==> src/rtl/ad9833_pkg.sv <==
// Shared constants and types for the AD9833 serial-write receiver.
// Address codes, bit positions and the receiver's visible state record live here.
package ad9833_pkg;

    localparam int WORD_W  = 16;
    localparam int FREQ_W  = 28;
    localparam int PHASE_W = 12;
    localparam int DATA_W  = 14;

    localparam logic [1:0] ADDR_CTRL = 2'b00;
    localparam logic [1:0] ADDR_F0   = 2'b01;
    localparam logic [1:0] ADDR_F1   = 2'b10;
    localparam logic [1:0] ADDR_PH   = 2'b11;

    localparam int B28_BIT   = 13;
    localparam int HLB_BIT   = 12;
    localparam int PHSEL_BIT = 13;

    typedef enum logic {
        ST_IDLE  = 1'b0,
        ST_SHIFT = 1'b1
    } rx_state_t;

    // Complete receiver state in one record so checkers can bind to a single signal.
    typedef struct packed {
        rx_state_t           state;
        logic [3:0]          bit_cnt;
        logic [WORD_W-1:0]   shift;
        logic                armed;
    } rx_regs_t;

    function automatic logic [1:0] word_addr(input logic [WORD_W-1:0] w);
        return w[WORD_W-1 -: 2];
    endfunction

endpackage

==> src/rtl/ad9833_pin_sync.sv <==
// Synchronizes fsync/sclk/sdata into i_clk and produces registered
// sclk-fall and fsync-rise pulses with level outputs aligned to them.
module ad9833_pin_sync #(
    parameter int SYNC_STAGES = 2
) (
    input  logic i_clk,
    input  logic i_rst,
    input  logic i_fsync,
    input  logic i_sclk,
    input  logic i_sdata,
    output logic fsync_lvl,
    output logic sdata_lvl,
    output logic sclk_fall,
    output logic fsync_rise
);

    // Bit order within each stage: {fsync, sclk, sdata}.
    logic [2:0] sync_q [SYNC_STAGES];
    logic [2:0] tap;
    logic       sclk_d;
    logic       fsync_d;

    assign tap = sync_q[SYNC_STAGES-1];

    always_ff @(posedge i_clk or posedge i_rst) begin
        if (i_rst) begin
            for (int i = 0; i < SYNC_STAGES; i++) begin
                sync_q[i] <= 3'b000;
            end
        end else begin
            sync_q[0] <= {i_fsync, i_sclk, i_sdata};
            for (int i = 1; i < SYNC_STAGES; i++) begin
                sync_q[i] <= sync_q[i-1];
            end
        end
    end

    always_ff @(posedge i_clk or posedge i_rst) begin
        if (i_rst) begin
            sclk_d     <= 1'b0;
            fsync_d    <= 1'b0;
            sclk_fall  <= 1'b0;
            fsync_rise <= 1'b0;
            fsync_lvl  <= 1'b0;
            sdata_lvl  <= 1'b0;
        end else begin
            sclk_d     <= tap[1];
            fsync_d    <= tap[2];
            sclk_fall  <= sclk_d & ~tap[1];
            fsync_rise <= ~fsync_d & tap[2];
            fsync_lvl  <= tap[2];
            sdata_lvl  <= tap[0];
        end
    end

endmodule

==> src/rtl/ad9833_spi_rx.sv <==
// AD9833 serial-write receiver: assembles 16-bit words from the oversampled
// bus and decodes them into CONTROL / FREQ0/1 / PHASE0/1 register images.
module ad9833_spi_rx
    import ad9833_pkg::*;
#(
    parameter int SYNC_STAGES = 2
) (
    input  logic               i_clk,
    input  logic               i_rst,
    input  logic               i_fsync,
    input  logic               i_sclk,
    input  logic               i_sdata,
    output logic [WORD_W-1:0]  o_word,
    output logic               o_word_dv,
    output logic [WORD_W-1:0]  o_control,
    output logic [FREQ_W-1:0]  o_freq0,
    output logic [FREQ_W-1:0]  o_freq1,
    output logic [PHASE_W-1:0] o_phase0,
    output logic [PHASE_W-1:0] o_phase1,
    output logic               o_reg_update,
    output logic               o_frame_err
);

    logic fsync_lvl;
    logic sdata_lvl;
    logic sclk_fall;
    logic fsync_rise;

    ad9833_pin_sync #(
        .SYNC_STAGES (SYNC_STAGES)
    ) u_pin_sync (
        .i_clk      (i_clk),
        .i_rst      (i_rst),
        .i_fsync    (i_fsync),
        .i_sclk     (i_sclk),
        .i_sdata    (i_sdata),
        .fsync_lvl  (fsync_lvl),
        .sdata_lvl  (sdata_lvl),
        .sclk_fall  (sclk_fall),
        .fsync_rise (fsync_rise)
    );

    rx_regs_t          rx_q;
    rx_regs_t          rx_n;
    logic [WORD_W-1:0] word_n;
    logic              word_load;
    logic              frame_err_n;

    // armed: fsync has been seen high since reset, so a frame cut by reset
    // is never resumed; reception restarts only on a fresh fsync fall.
    always_comb begin
        rx_n        = rx_q;
        word_load   = 1'b0;
        frame_err_n = 1'b0;
        word_n      = {rx_q.shift[WORD_W-2:0], sdata_lvl};
        if (fsync_lvl) begin
            rx_n.armed = 1'b1;
        end
        case (rx_q.state)
            ST_IDLE: begin
                if (rx_q.armed && !fsync_lvl) begin
                    rx_n.state   = ST_SHIFT;
                    rx_n.bit_cnt = 4'd0;
                end
            end
            ST_SHIFT: begin
                if (fsync_rise) begin
                    frame_err_n  = (rx_q.bit_cnt != 4'd0);
                    rx_n.bit_cnt = 4'd0;
                    rx_n.state   = ST_IDLE;
                end else if (sclk_fall && !fsync_lvl) begin
                    rx_n.shift   = word_n;
                    rx_n.bit_cnt = rx_q.bit_cnt + 4'd1;
                    word_load    = (rx_q.bit_cnt == 4'd15);
                end
            end
            default: begin
                rx_n.state = ST_IDLE;
            end
        endcase
    end

    always_ff @(posedge i_clk or posedge i_rst) begin
        if (i_rst) begin
            rx_q        <= '0;
            o_word      <= '0;
            o_word_dv   <= 1'b0;
            o_frame_err <= 1'b0;
        end else begin
            rx_q        <= rx_n;
            o_word_dv   <= word_load;
            o_frame_err <= frame_err_n;
            if (word_load) begin
                o_word <= word_n;
            end
        end
    end

    // Decode runs one cycle behind o_word_dv on the registered word.
    logic [DATA_W-1:0] data;
    logic [DATA_W-1:0] shadow;
    logic              pending;
    logic              pend_f1;

    assign data = o_word[DATA_W-1:0];

    always_ff @(posedge i_clk or posedge i_rst) begin
        if (i_rst) begin
            o_control    <= '0;
            o_freq0      <= '0;
            o_freq1      <= '0;
            o_phase0     <= '0;
            o_phase1     <= '0;
            o_reg_update <= 1'b0;
            shadow       <= '0;
            pending      <= 1'b0;
            pend_f1      <= 1'b0;
        end else begin
            o_reg_update <= 1'b0;
            if (o_word_dv) begin
                case (word_addr(o_word))
                    ADDR_CTRL: begin
                        o_control    <= o_word;
                        pending      <= 1'b0;
                        o_reg_update <= 1'b1;
                    end
                    ADDR_F0, ADDR_F1: begin
                        if (o_control[B28_BIT]) begin
                            if (!pending) begin
                                shadow  <= data;
                                pend_f1 <= (word_addr(o_word) == ADDR_F1);
                                pending <= 1'b1;
                            end else begin
                                // Target comes from the first word; this word's address is ignored.
                                if (pend_f1) begin
                                    o_freq1 <= {data, shadow};
                                end else begin
                                    o_freq0 <= {data, shadow};
                                end
                                pending      <= 1'b0;
                                o_reg_update <= 1'b1;
                            end
                        end else begin
                            if (word_addr(o_word) == ADDR_F1) begin
                                if (o_control[HLB_BIT]) o_freq1[FREQ_W-1:DATA_W] <= data;
                                else                    o_freq1[DATA_W-1:0]      <= data;
                            end else begin
                                if (o_control[HLB_BIT]) o_freq0[FREQ_W-1:DATA_W] <= data;
                                else                    o_freq0[DATA_W-1:0]      <= data;
                            end
                            o_reg_update <= 1'b1;
                        end
                    end
                    default: begin
                        if (o_word[PHSEL_BIT]) begin
                            o_phase1 <= o_word[PHASE_W-1:0];
                        end else begin
                            o_phase0 <= o_word[PHASE_W-1:0];
                        end
                        o_reg_update <= 1'b1;
                    end
                endcase
            end
        end
    end

endmodule

==> config.mk <==
export PLATFORM = asap7
export DESIGN_NAME = ad9833_spi_rx
export DESIGN_NICKNAME = d
export VERILOG_FILES = /design/src/rtl/ad9833_pkg.sv /design/src/rtl/ad9833_pin_sync.sv /design/src/rtl/ad9833_spi_rx.sv
export SDC_FILE = /design/constraint.sdc
export NUM_CORES = 1
export LEC_CHECK = 0
export BUFFER_PORTS_ARGS = -buffer_cell BUFx2_ASAP7_75t_R
export CORE_MARGIN = 1.5
export CORE_UTILIZATION = 40
export CORNER = BC
export DETAILED_ROUTE_END_ITERATION = 6
export GPL_ROUTABILITY_DRIVEN = 0
export PLACE_DENSITY = 0.66
export SYNTH_ARGS = -nofsm -noshare
export SYNTH_HDL_FRONTEND = slang
export SYNTH_SLANG_ARGS = --single-unit
export TNS_END_PERCENT = 20
==> constraint.sdc <==
# times in ps, capacitances in fF
create_clock -name i_clk -period 310 [get_ports i_clk]
set_input_delay 0 -clock i_clk [delete_from_list [all_inputs] [get_ports i_clk]]
set_output_delay 0 -clock i_clk [all_outputs]
set_load 0.5 [all_outputs]
==> results.yml, run 1 <==
drt:
  postRouteAntennaNets: 0
  wirelength_um: 2340
  wl_per_cell_um: 2.07
  remaining_drc_errors: 0
  viasPerCell: 6.59
  drt_iter0_drc: 175
  dr.pass1.iters: 4
  via_count: 7427
  m2_length_um: 935
  route.m4.wl_um: 215
  dr_wl_m3_um: 1100
sta:
  rsz0062_at_grt: "no"
  drv_slew: 0
  period_needed_ps: 251
  worst-slew-pin-transition_ps: 202
  hold_violations: 0
  setup_viol: 0
  fin_ws_ps: 58.9
  finClkSkew_ps: 5.40
  tns_ps: 0
  relSlewSlack_pct: 37.0
  fmax_ghz: 3.98
  finalCritPeriodShare_pct: 81.0
final_layout:
  areaGrowthSynthToFinish_pct: 20.8
  drive_above_1_share_pct: 29.4
  n_antenna_cell: 0
  nets: 999
  design_area_sq_um: 132
  fillers: 1393
clocking:
  cts_tree: "built"
  clk_path_buf_depth: 2
  cts.repair.resized: 0
  numCtsBuffers: 17
  clk_pin_slew_ps: 15
  insertion_delay_ps: 64
  h-tree-depth: 4
  clock_sinks: 163
  root_buffer: "BUFx4"
synthesis:
  avgSynthCellArea_sq_um: 0.153
  ys_types: 32
  synthCells: 714
  seq_area_frac_synth_pct: 56.4
  yosys_warnings: 1
  yosys.area.top_type: "DFFASRHQNx1"
  netlist.area_leader.share_pct: 56.4
  synthTopCellsByArea: "DFFASRHQNx1 56%, AOI21x1 8.0%, OA21x2 6.3%, INVx1 5.1%, AND4x1 4.3%"
  synth-seq-cells: 163
  syn_area_sq_um: 109
critical_path:
  crit_path_max_fanout: 15
  required_ps: 365
  critPathLaunchType: "flop"
  worst_setup_path_end_kind: "flop"
  worstSetupPathType: "reg -> reg"
  arrival_ps: 306
floorplan:
  design.core.area_sq_um: 268
  die_area_sq_um: 382
  num_rows: 60
  io_pins: 120
  start_util_pct: 40.9
  die_h_um: 19.5
  die_w_um: 19.5
placed_design:
  pre_cts_ws_ps: 64.8
  hpwlAfterDp_um: 1690
  place_area_sq_um: 125
  io_buffers: 119
power_and_ir_drop:
  power_density_nw_per_um2: 10600
  vdd_drop_max_mv: 4.21
  leakage_nw: 63.7
flow_run:
  cap_violations: 0
grt:
  grt.total_usage_pct: 7.36
  grt_max_degree: 87
  grt_pass1_vias: 6525
  overflow: 0
  grt_pass1_wl_um: 3620
run_status:
  status: "completed"
hold_path:
  min_path_type: "in -> async"
[per-stage QoR]
step	power (mW)	hold WS [ps]	utilization, %	std cells
after floorplan	0.681	-9.97	-	876
after global placement	0.690	1.10	46.9	1072
after detailed placement	0.692	1.15	46.9	1072
after CTS	1.41	2.68	49.4	1127
after global routing	1.45	2.17	49.4	1127
final	1.41	2.85	49.4	1127
[cell type report]
cell class / instances / area, sq um / area share [%]
clock buffer: 23 / 4.33 / 3.27
clock inverter: 9 / 0.816 / 0.617
inverter: 130 / 5.74 / 4.34
multi-input combinational: 366 / 37.6 / 28.4
sequential: 163 / 61.8 / 46.7
tap: 120 / 3.50 / 2.65
tie: 163 / 7.13 / 5.39
timing repair buffer: 153 / 11.4 / 8.60
[cell usage after synthesis]
library cell,n
NOR3x1,1
MAJx2,1
NOR2x1,9
NOR2x2,1
DFFASRHQNx1,163
OR5x1,1
OR2x2,1
AO31x2,1
INVx1,128
NAND2x1,32
TIEHIx1,1
BUFx6f,2
AND3x1,4
OA21x2,68
AOI21x1,75
BUFx2,41
XNOR2x1,1
BUFx3,7
AO211x2,1
AND2x2,35
OAI21x1,16
AND5x1,1
AOI22x1,2
AO221x1,2
OR4x1,16
AOI211x1,1
NAND3x1,1
AND4x1,46
INVx2,2
AO21x1,19
OR3x1,31
BUFx4f,4
[sequential cells by signal (all words and copies together) (netlist names), 3 cells and up]
name and flops:
o_control 16, o_freq0 28, o_freq1 28, o_phase0 12
o_phase1 12, o_word 16, rx_q 21, shadow 14
u_pin_sync.sync_q 3, u_pin_sync.tap 3
[critical path, stage by stage (launching register included)]
cell and delay (ps):
DFFASRHQNx1 69, XNOR2x1 30, AOI211x1 26, BUFx3 29, AND4x1 69, OAI21x1 14
[report_power, final]
group / switching, mW / internal, mW / total [mW] / leakage [nW]
combinational: 0.0574 / 0.0328 / 0.0902 / 42.2
sequential: 0.0545 / 0.542 / 0.596 / 16.8
clock: 0.318 / 0.402 / 0.721 / 4.68
total: 0.430 / 0.977 / 1.41 / 63.7
[cells in the final DEF (no fill, tap or decap), drive strengths merged]
cell / count
XNOR2: 1
OR3: 31
AOI21: 75
AO221: 2
NOR3: 1
AO31: 1
NAND3: 1
AND2: 35
AOI22: 2
AND4: 46
NOR2: 10
AO211: 1
TIEHI: 163
INV: 139
AOI211: 1
NAND2: 32
OR4: 16
OR2: 1
MAJ: 1
DFFASRHQN: 163
AND5: 1
BUF: 176
OA21: 68
OAI21: 16
OR5: 1
AO21: 19
AND3: 4
[final timing paths]
path / startpoint / end / slack [ps] / cells past startpoint
setup reg to reg: o_word[14]$_DFFE_PP0P_ / o_freq0[6]$_DFFE_PP0P_ / 59 / 5
hold / removal: i_rst / u_pin_sync.sync_q[5]$_DFF_PP0_ / 3 / 7
hold reg to reg: u_pin_sync.sync_q[5]$_DFF_PP0_ / u_pin_sync.tap[2]$_DFF_PP0_ / 31 / 1
min in group i_clk: i_sclk / u_pin_sync.sync_q[4]$_DFF_PP0_ / 6 / 7
max in group asynchronous: i_rst / o_freq0[10]$_DFFE_PP0P_ / 206 / 8
setup / recovery: o_word[14]$_DFFE_PP0P_ / o_freq0[6]$_DFFE_PP0P_ / 59 / 5
[cell families after synthesis]
group	synth area share [%]
fa+ha+maj	0.120
buf+inv	9.20
flops	56.4
simple gates	15.4
xor+xnor	0.160
compound gates	18.7
other cells	0.0400
[per-layer routing]
metal	global-route usage [%]	share of wire, %
M4	2.35	9.2
M3	13.6	47
M5	2.21	3.6
M6	0	0
M2	18.2	40
M7	0	0
[repair_timing]
item | in CTS | in global routing
hold endpoints to repair | 108 | 0
hold buffers | 23 | 0
setup buffers | 0 | 0
setup endpoints to repair | 0 | 0
(Power assumes the default switching activity.)
==> inputs of run 2 (changes only) <==
--- a/config.mk
+++ b/config.mk
@@ -5,6 +5,7 @@
 export SDC_FILE = /design/constraint.sdc
 export NUM_CORES = 1
 export LEC_CHECK = 0
+export ABC_AREA = 1
 export BUFFER_PORTS_ARGS = -buffer_cell BUFx2_ASAP7_75t_R
 export CORE_MARGIN = 1.5
 export CORE_UTILIZATION = 40
==> constraint.sdc (replaced) <==
# times in ps, capacitances in fF
create_clock -name i_clk -period 209 [get_ports i_clk]
set_input_delay 0 -clock i_clk [delete_from_list [all_inputs] [get_ports i_clk]]
set_output_delay 0 -clock i_clk [all_outputs]
set_load 0.5 [all_outputs]
==> run 2 against run 1 <==
Clock-buffer cell count shrank 6. Clock skew up 1.1 ps. Utilization grew 1.1 points. Final cell count grew 11%. Maximum frequency up 25%. Design area is 13% higher. Register-to-register slack worse by 51 ps.
==> results.yml, run 2 <==
synthesis:
  syn_area_sq_um: 121
  yosys_warnings: 1
  synth-seq-cells: 163
  yosys.area.top_type: "DFFASRHQNx1"
  avgSynthCellArea_sq_um: 0.153
  synthCells: 791
  yosysMostFrequentCell: "DFFASRHQNx1"
  synthFlopType: "DFFASRHQNx1"
  ys_types: 25
  netlist.area_leader.share_pct: 51.2
  synthTopCellsByArea: "DFFASRHQNx1 51%, NOR3x1 7.6%, NOR2x1 5.8%, AOI21x1 5.7%, AO21x1 5.4%"
  seq_area_frac_synth_pct: 51.2
  ys_top_cells_by_count: "163 x DFFASRHQNx1, 138 x INVx1, 80 x NOR2x1"
  synthArstFlopShare_pct: 100
floorplan:
  die_w_um: 20.4
  die_area_sq_um: 415
  start_util_pct: 41.0
  num_rows: 63
  die_h_um: 20.4
  design.core.area_sq_um: 295
  io_pins: 120
sta:
  period_needed_ps: 201
  setup_viol: 0
  relSlewSlack_pct: 62.7
  drv_slew: 0
  tns_ps: 0
  fmax_ghz: 4.97
  finalCritPeriodShare_pct: 96.2
  hold_slack_ps: 3.86
  rsz0062_at_grt: "no"
  finClkSkew_ps: 6.48
  worst-slew-pin-transition_ps: 119
  hold_violations: 0
  fin_ws_ps: 7.90
grt:
  overflow: 0
  grt_max_degree: 44
  grt.total_usage_pct: 7.11
  grt_pass1_wl_um: 3740
  grt_pass1_vias: 7043
run_status:
  status: "completed"
power_and_ir_drop:
  finalPower_mw: 1.88
  clock_power_share_pct: 56.2
  power_density_nw_per_um2: 12600
  leakage_nw: 72.3
  pwr-share-comb_pct: 6.3
  vdd_drop_max_mv: 5.48
  internal_power_mw: 1.24
  pwr-share-seq_pct: 37.5
  switching_share_pct: 34.4
  switching_power_uw: 648
clocking:
  root_buffer: "BUFx4"
  insertion_delay_ps: 66
  clock_sinks: 163
  numCtsBuffers: 17
  h-tree-depth: 4
  clk_pin_slew_ps: 19
  cts_tree: "built"
  clk_path_buf_depth: 2
critical_path:
  worst_setup_path_end_kind: "flop"
  arrival_ps: 251
  critPathLaunchType: "flop"
  required_ps: 259
  crit_path_max_fanout: 13
  worstSetupPathType: "reg -> reg"
drt:
  wl_per_cell_um: 1.90
  m2_length_um: 974
  dr.pass1.iters: 4
  route.m4.wl_um: 174
  remaining_drc_errors: 0
  dr_wl_m3_um: 1190
  via_count: 7777
  wirelength_um: 2380
  drt_iter0_drc: 154
  viasPerCell: 6.20
  postRouteAntennaNets: 0
final_layout:
  utilization_pct: 50.5
  nets: 1121
  n_antenna_cell: 0
  areaGrowthSynthToFinish_pct: 23.3
  drive_above_1_share_pct: 27.0
  top_regs: "o_freq0 x28, o_freq1 x28, rx_q x21"
  area.sequential_sq_um: 61.8
  fillers: 1529
  multi_input_area_sq_um: 47.8
  mostFrequentLayoutCells: "163 x DFFASRHQNx1, 163 x TIEHIx1, 142 x BUFx2"
flow_run:
  cap_violations: 0
hold_path:
  min_path_type: "in -> async"
placed_design:
  hpwlAfterDp_um: 1750
  io_buffers: 119
  pre_cts_ws_ps: 12.1
-- run 2: cell types whose count changed in the layout (fill, tap and decap cells not counted), moves of 42 or more --
cell / change
OA21x2: -44
NOR3x1: +56
AND4x1: -46
NOR2x2: +42
NOR2x1: +71
AO21x1: +56
-- run 2: kinds of logic (layout without fill, tap and decap cells) --
family	Yosys count	after routing	share of synthesized area [%]
other	1	163	0.0362
DFF	163	163	51.2
xor gates and xnor gates	1	1	0.133
and+or+nand+nor	257	257	24.3
AOI/OAI and AO/OA	179	179	15.2
buffers and inverters	190	365	9.20
-- run 2: timing repair --
| item | CTS | global route |
|---|---|---|
| setup buffers | 0 | 1 |
| resized for setup | 0 | 1 |
| endpoints found under the hold margin | 97 | 0 |
| hold buffers | 23 | 0 |
| setup endpoints to repair | 0 | 5 |
-- run 2: stage by stage --
stage | std cells | instance area, sq um
4_1_cts | 1253 | 149
6_report | 1254 | 149
2_1_floorplan | 953 | 128
5_1_grt | 1254 | 149
3_3_place_gp | 1199 | 141
3_5_place_dp | 1199 | 141
-- run 2: worst max-delay path, stage by stage (launching register included) --
cell,delay [ps]
DFFASRHQNx1,58
NAND2x1,25
AOI21x1,22
INVx2,15
BUFx3,29
NOR3x1,24
NOR2x2,8
-- run 2: cell type report --
type                       instances  share of cell area, %
tap                              126                   2.47
inverter                         147                   4.44
clock inverter                    14                   2.18
multi-input combinational        437                   32.1
clock buffer                      17                   2.26
timing repair buffer             187                   10.3
sequential                       163                   41.5
tie                              163                   4.79
-- run 2: worst paths after layout --
check / depth (start not counted) / endpoint / slack, ps / startpoint
max: 6 / o_freq1[15]$_DFFE_PP0P_ / 8 / o_word[14]$_DFFE_PP0P_
min: 7 / o_word[10]$_DFFE_PP0P_ / 4 / i_rst
max reg2reg: 6 / o_freq1[15]$_DFFE_PP0P_ / 8 / o_word[14]$_DFFE_PP0P_
min reg2reg: 1 / u_pin_sync.tap[1]$_DFF_PP0_ / 27 / u_pin_sync.sync_q[4]$_DFF_PP0_
max in group asynchronous: 7 / o_freq1[4]$_DFFE_PP0P_ / 148 / i_rst
min in group i_clk: 7 / u_pin_sync.sync_q[5]$_DFF_PP0_ / 4 / i_fsync
-- run 2: per-layer routing --
layer  global-route usage [%]  share of wire, %
M7                          0                 0
M6                          0                 0
M5                       1.42               2.1
M4                       1.85               7.3
M3                       14.2                50
M2                       17.3                41
-- run 2: power groups by stage --
stage	clock network (mW)	registers, mW	logic, mW
finish	1.06	0.706	0.119
global route	1.11	0.707	0.128
CTS	1.07	0.706	0.118
floorplan	0	0.722	0.0946
detailed placement	0	0.723	0.109
global placement	0	0.723	0.109
==> inputs of run 3 (changes only) <==
--- a/config.mk
+++ b/config.mk
@@ -12,7 +12,7 @@
 export CORNER = BC
 export DETAILED_ROUTE_END_ITERATION = 6
 export GPL_ROUTABILITY_DRIVEN = 0
-export PLACE_DENSITY = 0.66
+export PLACE_DENSITY = 0.63
 export SYNTH_ARGS = -nofsm -noshare
 export SYNTH_HDL_FRONTEND = slang
 export SYNTH_SLANG_ARGS = --single-unit
==> constraint.sdc (replaced) <==
# times in ps, capacitances in fF
create_clock -name i_clk -period 201 [get_ports i_clk]
set_input_delay 0 -clock i_clk [delete_from_list [all_inputs] [get_ports i_clk]]
set_output_delay 0 -clock i_clk [all_outputs]
set_load 0.5 [all_outputs]
==> run 3 against run 2 <==
Total power grew 2.4%. Maximum frequency shrank 2.7%. Sequential cell count is the same. Clock-buffer cell count grew 4. Clock power is essentially flat. Sequential share of layout area shrank 0.50 points. The flow now finishes with violations (negative setup slack). Combinational power grew 7%. Final cell count grew 0.64%. Highest routed layer unchanged. Clock skew grew 1.2 ps. Design area grew 1.2%. Hold slack lost 0.21 ps. Wire length grew 3.1%.
==> results.yml, run 3 (synthesis results as in run 2) <==
floorplan:
  die_area_sq_um: 415
  num_rows: 63
  design.core.area_sq_um: 295
  die_h_um: 20.4
  die_w_um: 20.4
  start_util_pct: 41.0
  io_pins: 120
clocking:
  numCtsBuffers: 17
  insertion_delay_ps: 67
  clock_sinks: 163
  clk_pin_slew_ps: 13
  cts_tree: "built"
  root_buffer: "BUFx4"
  h-tree-depth: 4
  clk_path_buf_depth: 2
sta:
  period_needed_ps: 207
  worst-slew-pin-transition_ps: 91.1
  finalCritPeriodShare_pct: 103
  hold_violations: 0
  fmax_ghz: 4.84
  relSlewSlack_pct: 71.5
  rsz0062_at_grt: "yes"
  drv_slew: 0
  finClkSkew_ps: 7.72
  tns_ps: -21.9
  setup_viol: 20
  fin_ws_ps: -5.65
drt:
  dr_wl_m3_um: 1220
  viasPerCell: 6.21
  route.m4.wl_um: 207
  via_count: 7834
  m2_length_um: 962
  wirelength_um: 2460
  wl_per_cell_um: 1.95
  dr.pass1.iters: 4
  postRouteAntennaNets: 0
  drt_iter0_drc: 176
  remaining_drc_errors: 0
grt:
  grt_max_degree: 57
  grt.total_usage_pct: 7.15
  grt_pass1_wl_um: 3770
  grt_pass1_vias: 7037
  overflow: 0
power_and_ir_drop:
  power_density_nw_per_um2: 12800
  leakage_nw: 76.4
  finalPower_mw: 1.93
  vdd_drop_max_mv: 6.24
final_layout:
  utilization_pct: 51.1
  instances_no_fill: 1262
  mostFrequentLayoutCells: "163 x DFFASRHQNx1, 163 x TIEHIx1, 146 x BUFx2"
  nets: 1129
  n_antenna_cell: 0
  top_regs: "o_freq0 x28, o_freq1 x28, rx_q x21"
  areaGrowthSynthToFinish_pct: 24.8
  drive_above_1_share_pct: 28.7
placed_design:
  io_buffers: 119
  hpwlAfterDp_um: 1750
  placedCellCount: 1194
run_status:
  status: "complete, but fails checks"
  violations: "negative setup slack"
critical_path:
  cp_top_family: "simple AND/OR/NAND/NOR gates"
  crit_path_max_fanout: 16
  critPathLaunchType: "flop"
  arrival_ps: 255
  slowest_delay_ps: 52
  crit_chain: "BUFx3 -> OAI21x1 -> NOR2x2 -> NAND2x2 -> BUFx12f -> NOR3x2 -> NOR2x2"
  required_ps: 250
  crit_slowest_cell: "DFFASRHQNx1"
  worst-path-buf-inv: 2
  worstSetupPathType: "reg -> reg"
  crit_top_cell: "NOR2x2"
  worst_setup_path_end_kind: "flop"
flow_run:
  cap_violations: 0
hold_path:
  min_path_type: "in -> reg"
==> run 3: changes by cell type in the layout (fill, tap and decap cells not counted), sizes merged <==
cell and delta:
CKINVDC -8, INV +4, BUF +12
==> run 3: per-stage QoR <==
stage	hold slack, ps	instance area (sq um)	setup WS (ps)
final	3.65	151	-5.65
after global routing	2.21	151	-8.26
after CTS	0.672	147	0.548
after detailed placement	1.14	141	3.06
after global placement	1.08	141	5.86
after floorplan	-9.97	128	7.01
==> run 3: worst paths after layout <==
| check | cells after the start | slack [ps] | to | start |
|---|---|---|---|---|
| max in group asynchronous | 8 | 129 | u_pin_sync.tap[0]$_DFF_PP0_ | i_rst |
| worst max-delay path | 7 | -6 | o_freq0[15]$_DFFE_PP0P_ | o_word[15]$_DFFE_PP0P_ |
| worst min-delay path | 7 | 4 | u_pin_sync.sync_q[5]$_DFF_PP0_ | i_fsync |
| worst min register to register | 1 | 28 | u_pin_sync.tap[2]$_DFF_PP0_ | u_pin_sync.sync_q[5]$_DFF_PP0_ |
| min in group asynchronous | 7 | 10 | o_freq1[23]$_DFFE_PP0P_ | i_rst |
| worst max register to register | 7 | -6 | o_freq0[15]$_DFFE_PP0P_ | o_word[15]$_DFFE_PP0P_ |
==> run 3: worst reg2reg max path, stage delays in order, from the launching register on <==
cell and delay, ps:
DFFASRHQNx1 52, BUFx3 20, OAI21x1 15, NOR2x2 20, NAND2x2 22, BUFx12f 21
NOR3x2 32, NOR2x2 8
==> run 3: report_power, final <==
part	switching (mW)	internal [mW]	leakage (nW)
clock	0.496	0.572	4.36
sequential	0.0152	0.719	16.5
combinational	0.0915	0.0354	55.5
total	0.603	1.33	76.4
==> run 3: cell type report <==
cell class	instances	area, sq um
Tap cell	126	3.67
Clock buffer	21	3.92
Timing Repair Buffer	195	17.3
Sequential cell	163	61.8
Inverter	147	6.63
Clock inverter	10	0.904
Fill cell	1579	144
Multi-Input combinational cell	437	49.4
Tie cell	163	7.13
==> run 3: repair_timing <==
item,CTS,global route
endpoints found under the setup margin,7,46
setup buffers,1,10
resized for setup,0,21
hold buffers,23,0
endpoints found under the hold margin,166,0
pin swaps,0,15
cloned,0,3
==> run 3: per-layer routing <==
layer | up-vias | part of all wire (%) | track usage [%]
M1 | 2926 | - | -
M4 | 78 | 8.4 | 2.21
M6 | 0 | 0 | 0
M2 | 4444 | 39 | 17.4
M3 | 386 | 50 | 13.9
M5 | 0 | 2.8 | 1.58
M7 | - | 0 | 0
